File: src/rtl/piso_serializer_tx.sv
`default_nettype none
// ============================================================================
// Module      : piso_serializer_tx
// Description : Parallel-in/serial-out transmitter, MSB first, with a
//               valid/ready load. Optional even parity with macro PARITY_EN.
// Revision    : 1.0 - initial release
// ============================================================================
module piso_serializer_tx #(
    parameter int WIDTH = 4
) (
    input  logic             clk,
    input  logic             reset,
    input  logic [WIDTH-1:0] data_in,
    input  logic             load_valid,
    output logic             load_ready,
    output logic             serial_out,
    output logic             frame_active,
    output logic             parity_active,
    output logic             done,
    output logic             busy
);

    localparam int                C_CW       = (WIDTH > 1) ? $clog2(WIDTH) : 1;
    localparam logic [C_CW-1:0]   C_CNT_INIT = C_CW'(WIDTH - 1);

    localparam logic [1:0] S_IDLE   = 2'd0;
    localparam logic [1:0] S_DATA   = 2'd1;
    localparam logic [1:0] S_PARITY = 2'd2;

    logic [1:0]       r_state;
    logic [1:0]       w_next_state;
    logic [WIDTH-1:0] r_shift;
    logic [C_CW-1:0]  r_cnt;
    logic             r_serial;
    logic             r_frame;
    logic             w_last;
    logic             w_accept;
`ifdef PARITY_EN
    logic             r_parity;
    logic             r_par_act;
`endif

    assign w_accept = load_valid && load_ready;

    // State register
    always_ff @(posedge clk or posedge reset) begin
        if (reset) begin
            r_state <= S_IDLE;
        end else begin
            r_state <= w_next_state;
        end
    end

    // Next-state logic
    always_comb begin
        w_next_state = r_state;
        case (r_state)
            S_IDLE: begin
                if (w_accept) w_next_state = S_DATA;
            end
            S_DATA: begin
                if (r_cnt == '0) begin
`ifdef PARITY_EN
                    w_next_state = S_PARITY;
`else
                    w_next_state = w_accept ? S_DATA : S_IDLE;
`endif
                end
            end
            S_PARITY: begin
                w_next_state = w_accept ? S_DATA : S_IDLE;
            end
            default: w_next_state = S_IDLE;
        endcase
    end

    // Output decode: the last-bit cycle is the only frame cycle that accepts
    always_comb begin
        w_last = 1'b0;
`ifdef PARITY_EN
        w_last = (r_state == S_PARITY);
`else
        w_last = (r_state == S_DATA) && (r_cnt == '0);
`endif
        load_ready = (r_state == S_IDLE) || w_last;
        done       = w_last;
        busy       = (r_state != S_IDLE);
    end

    // Datapath: r_shift holds the bits still to be sent, left-aligned
    always_ff @(posedge clk or posedge reset) begin
        if (reset) begin
            r_shift   <= '0;
            r_cnt     <= '0;
            r_serial  <= 1'b0;
            r_frame   <= 1'b0;
`ifdef PARITY_EN
            r_parity  <= 1'b0;
            r_par_act <= 1'b0;
`endif
        end else if (w_accept) begin
            r_shift   <= {data_in[WIDTH-2:0], 1'b0};
            r_cnt     <= C_CNT_INIT;
            r_serial  <= data_in[WIDTH-1];
            r_frame   <= 1'b1;
`ifdef PARITY_EN
            r_parity  <= ^data_in;
            r_par_act <= 1'b0;
`endif
        end else begin
            case (r_state)
                S_DATA: begin
                    if (r_cnt != '0) begin
                        r_serial <= r_shift[WIDTH-1];
                        r_shift  <= {r_shift[WIDTH-2:0], 1'b0};
                        r_cnt    <= r_cnt - 1'b1;
                    end else begin
                        r_frame  <= 1'b0;
`ifdef PARITY_EN
                        r_serial  <= r_parity;
                        r_par_act <= 1'b1;
`else
                        r_serial <= 1'b0;
`endif
                    end
                end
                default: begin
                    r_serial  <= 1'b0;
                    r_frame   <= 1'b0;
`ifdef PARITY_EN
                    r_par_act <= 1'b0;
`endif
                end
            endcase
        end
    end

    assign serial_out   = r_serial;
    assign frame_active = r_frame;
`ifdef PARITY_EN
    assign parity_active = r_par_act;
`else
    assign parity_active = 1'b0;
`endif

endmodule
`default_nettype wire

File: config.mk
export PLATFORM = asap7
export DESIGN_NAME = piso_serializer_tx
export DESIGN_NICKNAME = d
export VERILOG_FILES = /design/src/rtl/piso_serializer_tx.sv
export SDC_FILE = /design/constraint.sdc
export NUM_CORES = 1
export LEC_CHECK = 0
export BUFFER_PORTS_ARGS = -buffer_cell BUFx2_ASAP7_75t_R
export CAP_MARGIN = 0
export CORE_AREA = 1 1 5.1 5.3
export CORNER = WC
export DETAILED_ROUTE_END_ITERATION = 16
export DIE_AREA = 0 0 6.1 6.3
export SLEW_MARGIN = 20
export SYNTH_ARGS = -nofsm -noshare
export SYNTH_HDL_FRONTEND = slang
export SYNTH_SLANG_ARGS = --single-unit
File: constraint.sdc
# times in ps, capacitances in fF
create_clock -name clk -period 507 [get_ports clk]
set_clock_uncertainty 10 [all_clocks]
set_input_delay 50.7 -clock clk [delete_from_list [all_inputs] [get_ports clk]]
set_output_delay 50.7 -clock clk [all_outputs]
set_load 1 [all_outputs]
* Word-level counts from Yosys, hierarchy flattened
Cells that the tools add are included.
Storage, ports and cells: register bits 10, input bits 7, output and inout bits 6
Operators by class: add/subtract/negate cells 1, equality and inequality tests 5, mux-type cells 16, reductions and logical operators 11
Operator list (count):
- 4-bit 2-to-1 mux | 3
- 2-bit 2-to-1 mux | 5
- 2-bit nonzero test | 4
- 1-bit 2-to-1 mux | 7
- 2-bit one-hot mux with 3 select lines | 1
- 2-bit logical NOT | 2
- 2-bit AND reduction | 2
- 3-bit != test, second input constant | 1
- 2-bit by 1-bit equality test with 1-bit output, second input constant | 1
- 2-bit equality test, second input constant | 1
- 1-bit logical AND | 2
- 2-bit by 1-bit != test with 1-bit output, second input constant | 1
- 2-bit != test, second input constant | 1
- 2-bit by 1-bit subtractor with 2-bit output, second input constant | 1
- 1-bit logical OR | 1

* Logic depth before layout (Yosys ltp)
Gate-level depths: netlist (run 1).
word-level depth 7, depth in mapped cells 4, mapped depth without buffers 4

* Worst setup path before layout (run 1)
No wires, ideal clock.
kind register to register, start reg r_cnt[1], end reg r_shift[2], library setup time 38.5 ps, data arrival time 271.1 ps, path slack 187.5 ps, stages on the path, launching flop included 5, path buffers 0, path through DFFASRHQNx1 AOI21x1 INVx4 OA211x2 AOI21x1
On the way: longest elaborated chain between the ends 6
Ends and longest elaborated chain:
- start: declaration | line 33 | logic [C_CW-1:0] r_cnt;
- start signal: assignment | line 116 | r_cnt <= r_cnt - 1'b1;
- 2-bit logical NOT (*) | line 83 | w_last = (r_state == S_DATA) && (r_cnt == '0);
- 1-bit logical AND (*) | line 83
- 1-bit logical OR (*) | line 85 | load_ready = (r_state == S_IDLE) || w_last;
- via load_ready | line 15 | output logic load_ready,
- 1-bit logical AND (*) | line 43 | assign w_accept = load_valid && load_ready;
- 2-bit nonzero test (no line)
- 2-bit AND reduction (no line)
- end signal: assignment | line 102 | r_shift <= {data_in[WIDTH-2:0], 1'b0};
- end signal: assignment | line 115 | r_shift <= {r_shift[WIDTH-2:0], 1'b0};
- end: declaration | line 32 | logic [WIDTH-1:0] r_shift;
The timed path passes the listed nets; every way through them passes the cells marked *. A chain may end at the register's enable or synchronous reset.

* Final worst setup path (run 1)
start reg r_cnt[0], end out load_ready
On the way: longest elaborated chain between the ends 3
Ends and longest elaborated chain (line):
- 2-bit logical NOT | 83
- 1-bit logical AND | 83
- 1-bit logical OR | 85
- end: declaration | 15
No other way between the ends.

==> results by group, run 1 <==
Detailed routing
  – Post-route DRC violation count: 0
  – Post-Route WL: 91 um
  – Final antenna-violating net count: 0
  – Wire length on M2: 32 um
  – Routed length on M4: 13 um
  – Detailed-route via count: 402
  – Wire length on M3: 40 um
  – Detailed Route Iter0 Violations: 3
  – Average wire per standard cell: 1.03 um
  – Number of search-and-repair iterations in the first detailed-routing pass: 2
  – Vias per inst: 4.57

Clocking
  – Resized cells post-CTS: 0
  – Number of post-CTS setup repair buffers: 0
  – Worst-case clock buffer depth: 2
  – Clock insertion delay at the later pin of the skew report: 54 ps
  – CTS tree: done
  – # hold bufs at CTS: 0
  – Number of buffers added by the clock tree synthesis step: 3
  – Clk sinks: 8
  – Clock root cell: BUFx2_ASAP7_75t_R
  – Deepest level of the CTS H-tree: 1
  – Clock-pin slew reported for the worst setup and hold paths after clock tree synthesis: 24 ps

Final layout
  – Core utilization of the finished layout: 47.2%
  – Multi-input combinational cell area: 2.03 um2
  – Final layout net count: 67
  – Share of layout cells above drive strength 1: 36.2%
  – Area growth from synthesis to final layout: 36.2%
  – Number of filler cells placed in the layout: 98
  – Antenna cells: 0
  – Register Area: 3.03 um2

STA
  – Measured slew at the worst slew-check pin: 105 ps
  – Period Utilization, post-route: 71.0%
  – Post-layout worst setup margin: 147 ps
  – Min Tclk post-route: 360 ps
  – Count of final max-slew check failures: 0
  – Worst slew margin relative to its limit: 67.2%
  – Max Clk Rate: 2780 MHz
  – RSZ-0062 raised after global routing: no
  – Number of endpoints with negative hold slack in the final report: 0
  – Final-layout setup total negative slack: 0 ps
  – Final setup vio count: 0

Power
  – Peak supply drop: 2010 uV
  – Cell area power density: 9670 nW/um2
  – P_leak: 58.6 nW

Placed design
  – Worst slack at placement: 175 ps
  – Sum of net half-perimeters after detailed placement: 73 um
  – IO buf count: 11
  – Final RePlAce weighted congestion: 0.458

Critical path
  – CP Max Fanout: 7
  – Start-to-end type of the worst setup path: reg2out
  – Origin of the worst setup path: r_cnt[0]$_DFFE_PP0P_
  – Crit Reg-Reg Endpoint: r_shift[3]$_DFFE_PP0P_
  – Reg-to-Reg Start: r_cnt[0]$_DFFE_PP0P_
  – CP Capture Type: output pin
  – Worst Path Required: 446 ps
  – Arrival time worst endpoint: 299 ps
  – Depth of the most critical reg-to-reg path: 4
  – Setup slack of the worst register-to-register path: 177 ps
  – Sort of element at the start of the critical path: register
  – Setup crit end: load_ready

Floorplanning
  – Die height: 6.30 um
  – Floorplan die width: 6.10 um
  – Core Footprint: 16.4 um2
  – Die Area: 38.4 um2
  – Initial Util: 34.7%
  – Top-level port count: 13
  – Standard-cell row count: 15

Synthesis
  – Instance count of the mapped netlist: 39
  – Post-Syn Area per Cell: 0.146 um2
  – Post-synthesis sequential area ratio: 53.3%
  – Synth Register Bits: 8
  – Post-synth design cell area: 5.69 um2
  – Synth unique cells: 14
  – Count of synthesis-stage warnings from yosys: 1

GRT
  – Overall routing resource usage: 3.32%
  – Largest net degree at the start of global routing: 9
  – Remaining global-route overflow: 0
  – Wire length of the first global-routing pass: 153 um
  – Vias in the first global route: 382

Worst hold path
  – Type of the tightest min-delay check: in2async

Outcome
  – Outcome: completed

Flow run
  – Max_cap viols: 0
-- Yosys cell counts (all sizes together) --
cell	n	share of area, %
DFFASRHQN	8	53
INV	8	6.9
AOI21	4	8.2
NAND2	4	6.2
OA211	4	8.2
AND3	2	3.1
AO21	2	3.1
BUF	2	2.6
AND2	1	1.5
AOI22	1	2.6
TIEHI	1	0.77
TIELO	1	0.77
XOR2	1	2.8
-- registers in the layout, summed over array words and instances, names as in the netlist --
name and flops:
r_state 1, serial_out 1, r_shift 3, r_cnt 2, frame_active 1
-- power by group --
part / leakage (nW) / internal (mW) / switching, mW / total, mW
Combinational: 36.4 / 0.0180 / 0.0158 / 0.0338
Clock: 2.83 / 0.00470 / 0.00468 / 0.00938
Sequential: 19.4 / 0.0255 / 0.00613 / 0.0316
Total: 58.6 / 0.0482 / 0.0266 / 0.0748
-- layer usage --
metal	vias up	track usage, %	share of wire (%)
M7	-	0	0
M6	0	0	0
M5	0	1.85	4.4
M4	10	2.64	14
M3	30	5.29	44
M2	210	6.96	35
M1	152	-	-
-- logic make-up after synthesis --
family	synth area share, %
compound gates	22.1
simple gates	10.8
other cells	1.54
buf+inv	9.49
xor+xnor	2.82
flops	53.3
-- per-stage QoR --
step           power, mW  instances  hold WS (ps)  instance area (um2)
2_1_floorplan     0.0584         46          38.7                 5.99
3_3_place_gp      0.0660         85          71.9                 7.52
3_5_place_dp      0.0662         85          73.1                 7.52
4_1_cts           0.0755         88          8.13                 7.74
5_1_grt           0.0782         88          8.62                 7.74
6_report          0.0748         88          6.52                 7.74
-- area by class of cell --
cell class	count	share of cell area (%)
multi-input cells	19	26.2
tie cells	9	5.08
well taps	30	11.3
repair buffers	11	10.4
clock buffers	3	2.82
inverters	8	5.08
flip-flops and latches	8	39.2
-- worst max-delay path, cell delays in order, from the launching register on --
cell and delay [ps]:
DFFASRHQNx1_ASAP7_75t_R 118, AOI21x1_ASAP7_75t_R 61, INVx4_ASAP7_75t_R 29, BUFx2_ASAP7_75t_R 36
-- worst min-delay path by stage --
stage,to,depth (start not counted)
final,serial_out$_DFF_PP0_,2
after global routing,serial_out$_DFF_PP0_,2
after CTS,r_cnt[0]$_DFFE_PP0P_,2
after detailed placement,r_cnt[0]$_DFFE_PP0P_,2
after global placement,r_cnt[0]$_DFFE_PP0P_,2
after floorplan,frame_active$_DFFE_PP0P_,1
-- cells in the final DEF (no fill, tap or decap), drive strengths merged --
cell,Yosys,layout
XOR2,1,1
AOI22,1,1
TIEHI,1,8
TIELO,1,1
NAND2,4,4
AOI21,4,4
AND3,2,2
AO21,2,2
DFFASRHQN,8,8
INV,8,8
BUF,2,14
AND2,1,1
OA211,4,4
No activity file was read; power rests on OpenSTA's default activity.
==> run 2: changes to the inputs <==
clock period = 294 ps   (was 507 ps; I/O delays follow)
==> run 2 against run 1 <==
Compared with the run above:
- the run now ends with negative setup slack unresolved
- hold slack better by 2.6 ps
- via count increased by 13%
- core utilization up 7.1 points
- sequential power up 61%
- sequential cell count is the same
- clock-buffer cell count is the same
- routed wire length grew 16%
- setup slack worse by 160 ps
==> results by group, run 2 (synthesized netlist as in run 1, its figures left out) <==
GRT
  – Largest net degree at the start of global routing: 9 (unchanged)
  – Vias in the first global route: 433 (+13%)
  – M2 Usage GRT: 6.96% (unchanged)
  – Remaining global-route overflow: 0 (unchanged)
  – Most utilized layer in the global route result: M2
  – M3 Resource Use GR: 6.83% (+1.5 points)
  – Grt M4 use: 2.18% (-0.46 points)
  – Overall routing resource usage: 3.78% (+0.46 points)
  – Wire length of the first global-routing pass: 173 um (+13%)

Placed design
  – Final RePlAce weighted congestion: 0.457 (-0.13%)
  – Worst slack at placement: 13.2 ps (-161 ps)
  – Sum of net half-perimeters after detailed placement: 76.2 um (+4.4%)
  – IO buf count: 11 (unchanged)

Clocking
  – Deepest level of the CTS H-tree: 1 (unchanged)
  – Number of buffers added by the clock tree synthesis step: 3 (unchanged)
  – Clock root cell: BUFx2_ASAP7_75t_R
  – Clock insertion delay at the later pin of the skew report: 54 ps (about the same)
  – Worst-case clock buffer depth: 2 (unchanged)
  – Clk sinks: 8 (unchanged)
  – Clock-pin slew reported for the worst setup and hold paths after clock tree synthesis: 24 ps (about the same)
  – CTS tree: done

Critical path
  – Start-to-end type of the worst setup path: reg2out
  – Arrival time worst endpoint: 266 ps (-33 ps)
  – CP Capture Type: output pin
  – Crit Reg-Reg Endpoint: frame_active$_DFFE_PP0P_
  – Setup slack of the worst register-to-register path: -10 ps (-188 ps)
  – Worst Path Required: 255 ps (-192 ps)
  – Depth of the most critical reg-to-reg path: 5 (+1)
  – Origin of the worst setup path: r_state[0]$_DFFE_PP0P_
  – Sort of element at the start of the critical path: register
  – CP Max Fanout: 5 (-2)
  – Reg-to-Reg Start: r_state[0]$_DFFE_PP0P_

Final layout
  – Most common library cell in the layout ignoring fill and taps: BUFx2_ASAP7_75t_R
  – Final layout net count: 79 (+18%)
  – Flip-flop count of the largest register, all copies and words added: 3 (unchanged)
  – Share of layout cells above drive strength 1: 48.6% (+12 points)
  – Number of filler cells placed in the layout: 94 (-4.1%)
  – Commonest cells after routing, fill and taps aside: BUFx2_ASAP7_75t_R, DFFASRHQNx1_ASAP7_75t_R, TIEHIx1_ASAP7_75t_R, INVx1_ASAP7_75t_R
  – Regs by FF count: r_shift (3), r_cnt (2)
  – Antenna cells: 0 (unchanged)
  – Core utilization of the finished layout: 54.3% (+7.1 points)
  – Area growth from synthesis to final layout: 56.7%
  – Top register by number of flip-flops: r_shift

Power
  – Share of total power in sequential cells: 32.3% (-10 points)
  – P_leak: 80.4 nW (+37%)
  – Peak supply drop: 4840 uV (+140%)
  – Sw Share: 33.8% (-1.7 points)
  – Internal power summed over all cells: 0.104 mW (+120%)
  – Logic pwr share: 57.3% (+12 points)
  – Fraction of power consumed by the clock network: 10.4% (-2.1 points)
  – Cell area power density: 17700 nW/um2 (+83%)
  – Switching power total: 0.0533 mW (+100%)

STA
  – Hold WS: 9.07 ps (+2.55 ps)
  – Min Tclk post-route: 306 ps
  – Period Utilization, post-route: 104%
  – Post-layout worst setup margin: -11.8 ps (-159 ps)
  – Max Clk Rate: 3270 MHz
  – Worst slew margin relative to its limit: 67.1% (-0.13 points)
  – Measured slew at the worst slew-check pin: 105 ps (+0.416 ps)
  – Final setup vio count: 5 (+5)
  – Count of final max-slew check failures: 0 (unchanged)
  – RSZ-0062 raised after global routing: yes
  – Number of endpoints with negative hold slack in the final report: 0 (unchanged)

Worst hold path
  – WHS Path Cells: 2
  – Hold path startpoint: load_valid
  – WHS Endpoint: frame_active$_DFFE_PP0P_
  – Type of the tightest min-delay check: in2reg

Floorplanning
  – Floorplan die width: 6.10 um (unchanged)
  – Top-level port count: 13 (unchanged)
  – Die height: 6.30 um (unchanged)
  – Initial Util: 34.7% (unchanged)
  – Core Footprint: 16.4 um2 (unchanged)
  – Standard-cell row count: 15 (unchanged)
  – Die Area: 38.4 um2 (unchanged)

Outcome
  – Violations in the final reports: negative setup slack
  – Outcome: complete, but fails checks

Detailed routing
  – Number of search-and-repair iterations in the first detailed-routing pass: 1 (-1)
  – Vias per inst: 4.55 (-0.40%)
  – Final antenna-violating net count: 0 (unchanged)
  – Detailed Route Iter0 Violations: 0 (-3)
  – Detailed-route via count: 455 (+13%)
  – Post-Route WL: 106 um (+16%)
  – Average wire per standard cell: 1.06 um (+2.5%)
  – Post-route DRC violation count: 0 (unchanged)

Flow run
  – Max_cap viols: 0 (unchanged)
-- run 2: critical path, cell delays in order, from the launching register on --
cell	delay (ps)
DFFASRHQNx1_ASAP7_75t_R	95
BUFx3_ASAP7_75t_R	37
AOI21x1_ASAP7_75t_R	31
INVx4_ASAP7_75t_R	20
BUFx6f_ASAP7_75t_R	27
-- run 2: cell type report --
cell class / instances / area, um2 / area share (%)
sequential: 8 / 3.03 / 34.0
multi-input combinational: 19 / 2.03 / 22.7
timing repair buffer: 23 / 1.94 / 21.8
tap: 30 / 0.875 / 9.82
inverter: 8 / 0.423 / 4.75
tie: 9 / 0.394 / 4.42
clock buffer: 3 / 0.219 / 2.45
-- run 2: how the worst max path moves through the flow --
stage	endpoint	slack, ps	cells after the start
2_1_floorplan	r_shift[2]$_DFFE_PP0P_	-26	4
3_3_place_gp	frame_active$_DFFE_PP0P_	12	4
3_5_place_dp	frame_active$_DFFE_PP0P_	13	4
4_1_cts	load_ready	-12	4
5_1_grt	load_ready	-21	4
6_report	load_ready	-12	4
-- run 2: power groups by stage --
stage | Clock [mW] | Combinational, mW | Sequential, mW
global placement | 0 | 0.0691 | 0.0516
floorplan | 0 | 0.0470 | 0.0538
detailed placement | 0 | 0.0692 | 0.0517
CTS | 0.0165 | 0.0841 | 0.0509
global route | 0.0175 | 0.0947 | 0.0517
finish | 0.0164 | 0.0903 | 0.0509
-- run 2: timing repair --
item / CTS / global route
setup buffers: 5 / 2
hold buffers: 1 / 0
resized for setup: 7 / 3
endpoints found under the hold margin: 8 / 0
endpoints found under the setup margin: 2 / 8
pin swaps: 0 / 1
cloned: 0 / 0
-- run 2: routing by layer --
layer / wire length, um / vias up
M2: 37 / 247
M6: 0 / 0
M4: 8 / 9
M7: 0 / -
M5: 7 / 0
M3: 52 / 23
M1: - / 176
-- run 2: per-stage QoR --
| step | cells | cell area, um2 | setup TNS [ps] | power, mW |
|---|---|---|---|---|
| after floorplan | 46 | 5.99 | -58.0 | 0.101 |
| after global placement | 89 | 7.81 | 0 | 0.121 |
| after detailed placement | 89 | 7.81 | 0 | 0.121 |
| after CTS | 98 | 8.63 | -36.0 | 0.152 |
| after global routing | 100 | 8.91 | -91.6 | 0.164 |
| final | 100 | 8.91 | -42.4 | 0.158 |
==> run 3: changes to the inputs <==
BUFFER_PORTS_ARGS = not set   (was -buffer_cell BUFx2_ASAP7_75t_R)
DONT_BUFFER_PORTS = 1   (was not set)
==> run 3 against run 2 <==
Compared with the run above:
- the flow now finishes without violations
- core utilization fell by 5.0 points
- combinational power fell by 22%
- register-to-register slack improved by 22 ps
- cell count fell by 9.0%
- non-clock buffer count fell by 9
- sequential cell count did not move
- critical endpoint is now done
==> results by group, run 3 (synthesized netlist as in run 1, its figures left out) <==
STA
  – Period Utilization, post-route: 98.7% (-5.4 points)
  – Post-layout worst setup margin: 3.96 ps (+15.7 ps)
  – Number of endpoints with negative hold slack in the final report: 0 (unchanged)
  – Measured slew at the worst slew-check pin: 70.6 ps (-34.6 ps)
  – Min Tclk post-route: 290 ps (-15.7 ps)
  – Count of final max-slew check failures: 0 (unchanged)
  – RSZ-0062 raised after global routing: yes
  – Final setup vio count: 0 (-5)
  – Hold WS: 10.4 ps (+1.29 ps)
  – Worst slew margin relative to its limit: 77.9% (+11 points)
  – Max Clk Rate: 3450 MHz (+5.4%)

Clocking
  – Clk sinks: 8 (unchanged)
  – Number of buffers added by the clock tree synthesis step: 3 (unchanged)
  – Worst-case clock buffer depth: 2 (unchanged)
  – Deepest level of the CTS H-tree: 1 (unchanged)
  – Clock root cell: BUFx2_ASAP7_75t_R
  – Clock insertion delay at the later pin of the skew report: 53 ps (about the same)
  – Clock-pin slew reported for the worst setup and hold paths after clock tree synthesis: 22 ps (-2 ps)
  – CTS tree: done

Critical path
  – Crit-path max cell delay: 99 ps (+4 ps)
  – Start-to-end type of the worst setup path: reg2out
  – Crit-path cells: BUFx3 > INVx4 > AND3x1
  – Slowest library cell on the worst path: DFFASRHQNx1_ASAP7_75t_R
  – CP Capture Type: output pin
  – CP Max Fanout: 4 (-1)
  – Worst Path Required: 255 ps (about the same)
  – Arrival time worst endpoint: 251 ps (-16 ps)
  – Sort of element at the start of the critical path: register
  – Depth of the most critical reg-to-reg path: 4 (-1)

Worst hold path
  – Type of the tightest min-delay check: in2reg
  – WHS Path Cells: 2 (unchanged)

Detailed routing
  – Post-Route WL: 91 um (-14%)
  – Number of search-and-repair iterations in the first detailed-routing pass: 2 (+1)
  – Detailed Route Iter0 Violations: 3 (+3)
  – Average wire per standard cell: 1.00 um (-5.7%)
  – Final antenna-violating net count: 0 (unchanged)
  – Post-route DRC violation count: 0 (unchanged)
  – Vias per inst: 4.37 (-3.9%)
  – Detailed-route via count: 398 (-13%)

Floorplanning
  – Die height: 6.30 um (unchanged)
  – Initial Util: 34.7% (unchanged)
  – Top-level port count: 13 (unchanged)
  – Standard-cell row count: 15 (unchanged)
  – Floorplan die width: 6.10 um (unchanged)
  – Die Area: 38.4 um2 (unchanged)
  – Core Footprint: 16.4 um2 (unchanged)

Placed design
  – Dpl cell area: 7.09 um2 (-9.3%)
  – Worst slack at placement: 15.6 ps (+2.46 ps)
  – Final RePlAce weighted congestion: 0.475 (+3.8%)
  – IO buf count: 0 (-11)
  – Sum of net half-perimeters after detailed placement: 73.3 um (-3.8%)

Power
  – P_leak: 64.7 nW (-19%)
  – Sw Share: 34.8% (+1.0 points)
  – Peak supply drop: 3820 uV (-21%)
  – Share of total power in sequential cells: 37.3% (+5.0 points)
  – Fraction of power consumed by the clock network: 11.6% (+1.2 points)
  – Cell area power density: 16900 nW/um2 (-4.2%)
  – Total power of the final layout: 0.137 mW (-13%)
  – Internal power summed over all cells: 0.0892 mW (-14%)
  – Logic pwr share: 51.1% (-6.2 points)
  – Switching power total: 0.0478 mW (-10%)

Final layout
  – Core utilization of the finished layout: 49.3% (-5.0 points)
  – Final layout net count: 70 (-11%)
  – Flip-flop count of the largest register, all copies and words added: 3 (unchanged)
  – Top register by number of flip-flops: r_shift
  – Final design area excluding fillers: 8.09 um2 (-9.2%)
  – Share of layout cells above drive strength 1: 41.0% (-7.6 points)
  – Area growth from synthesis to final layout: 42.3%
  – Most common library cell in the layout ignoring fill and taps: BUFx2_ASAP7_75t_R
  – Commonest cells after routing, fill and taps aside: BUFx2_ASAP7_75t_R, DFFASRHQNx1_ASAP7_75t_R, TIEHIx1_ASAP7_75t_R, INVx1_ASAP7_75t_R
  – Antenna cells: 0 (unchanged)
  – Regs by FF count: r_shift (3), r_cnt (2)

GRT
  – Overall routing resource usage: 3.41% (-0.37 points)
  – Vias in the first global route: 407 (-6.0%)
  – Remaining global-route overflow: 0 (unchanged)
  – Wire length of the first global-routing pass: 157 um (-9.2%)
  – Largest net degree at the start of global routing: 9 (unchanged)

Outcome
  – Outcome: completed

Flow run
  – Max_cap viols: 0 (unchanged)
## run 3: worst paths after layout
| check | slack (ps) | start | endpoint |
|---|---|---|---|
| max | 4 | r_state[0]$_DFFE_PP0P_ | done |
| min | 10 | load_valid | frame_active$_DFFE_PP0P_ |
| max reg2reg | 12 | r_state[0]$_DFFE_PP0P_ | frame_active$_DFFE_PP0P_ |
| min reg2reg | 73 | r_shift[2]$_DFFE_PP0P_ | r_shift[3]$_DFFE_PP0P_ |
| max in group asynchronous | 228 | reset | r_shift[2]$_DFFE_PP0P_ |
| min in group asynchronous | 25 | reset | r_cnt[0]$_DFFE_PP0P_ |
## run 3: what timing repair did
action                                 4_1_cts  5_1_grt
endpoints found under the hold margin       15        0
cloned                                       0        0
hold buffers                                 8        0
setup endpoints to repair                    1        2
resized for setup                            4        3
pin swaps                                    1        0
setup buffers                                0        1
## run 3: stage by stage
step | instances | setup TNS [ps]
3_5_place_dp | 79 | 0
5_1_grt | 91 | -8.65
6_report | 91 | 0
3_3_place_gp | 79 | 0
2_1_floorplan | 46 | -58.0
4_1_cts | 90 | 0
## run 3: area by class of cell
cell class | instances | area [um2]
timing repair buffer | 14 | 1.11
clock buffer | 3 | 0.219
multi-input combinational | 19 | 2.03
inverter | 8 | 0.437
tap | 30 | 0.875
fill | 99 | 8.31
sequential | 8 | 3.03
tie | 9 | 0.394
## run 3: power by group through the flow
stage               Clock [mW]  Sequential, mW  Combinational (mW)
finish                  0.0159          0.0511              0.0701
global route            0.0174          0.0521              0.0742
CTS                     0.0164          0.0512              0.0652
detailed placement           0          0.0517              0.0617
global placement             0          0.0517              0.0612
floorplan                    0          0.0538              0.0470
## run 3: worst max-delay path: cells and delay by family (launching register included)
kind,cells,cell delay [ps]
DFF,1,99
and+or+nand+nor,1,39
buffers and inverters,2,58
## run 3: routing by layer
layer  routed length [um]  up-vias  global-route usage [%]
M5                      5        0                    1.96
M1                      -      158                       -
M3                     43       26                    5.94
M6                      0        0                       0
M4                     10        9                    2.87
M7                      0        -                       0
M2                     32      205                    6.33
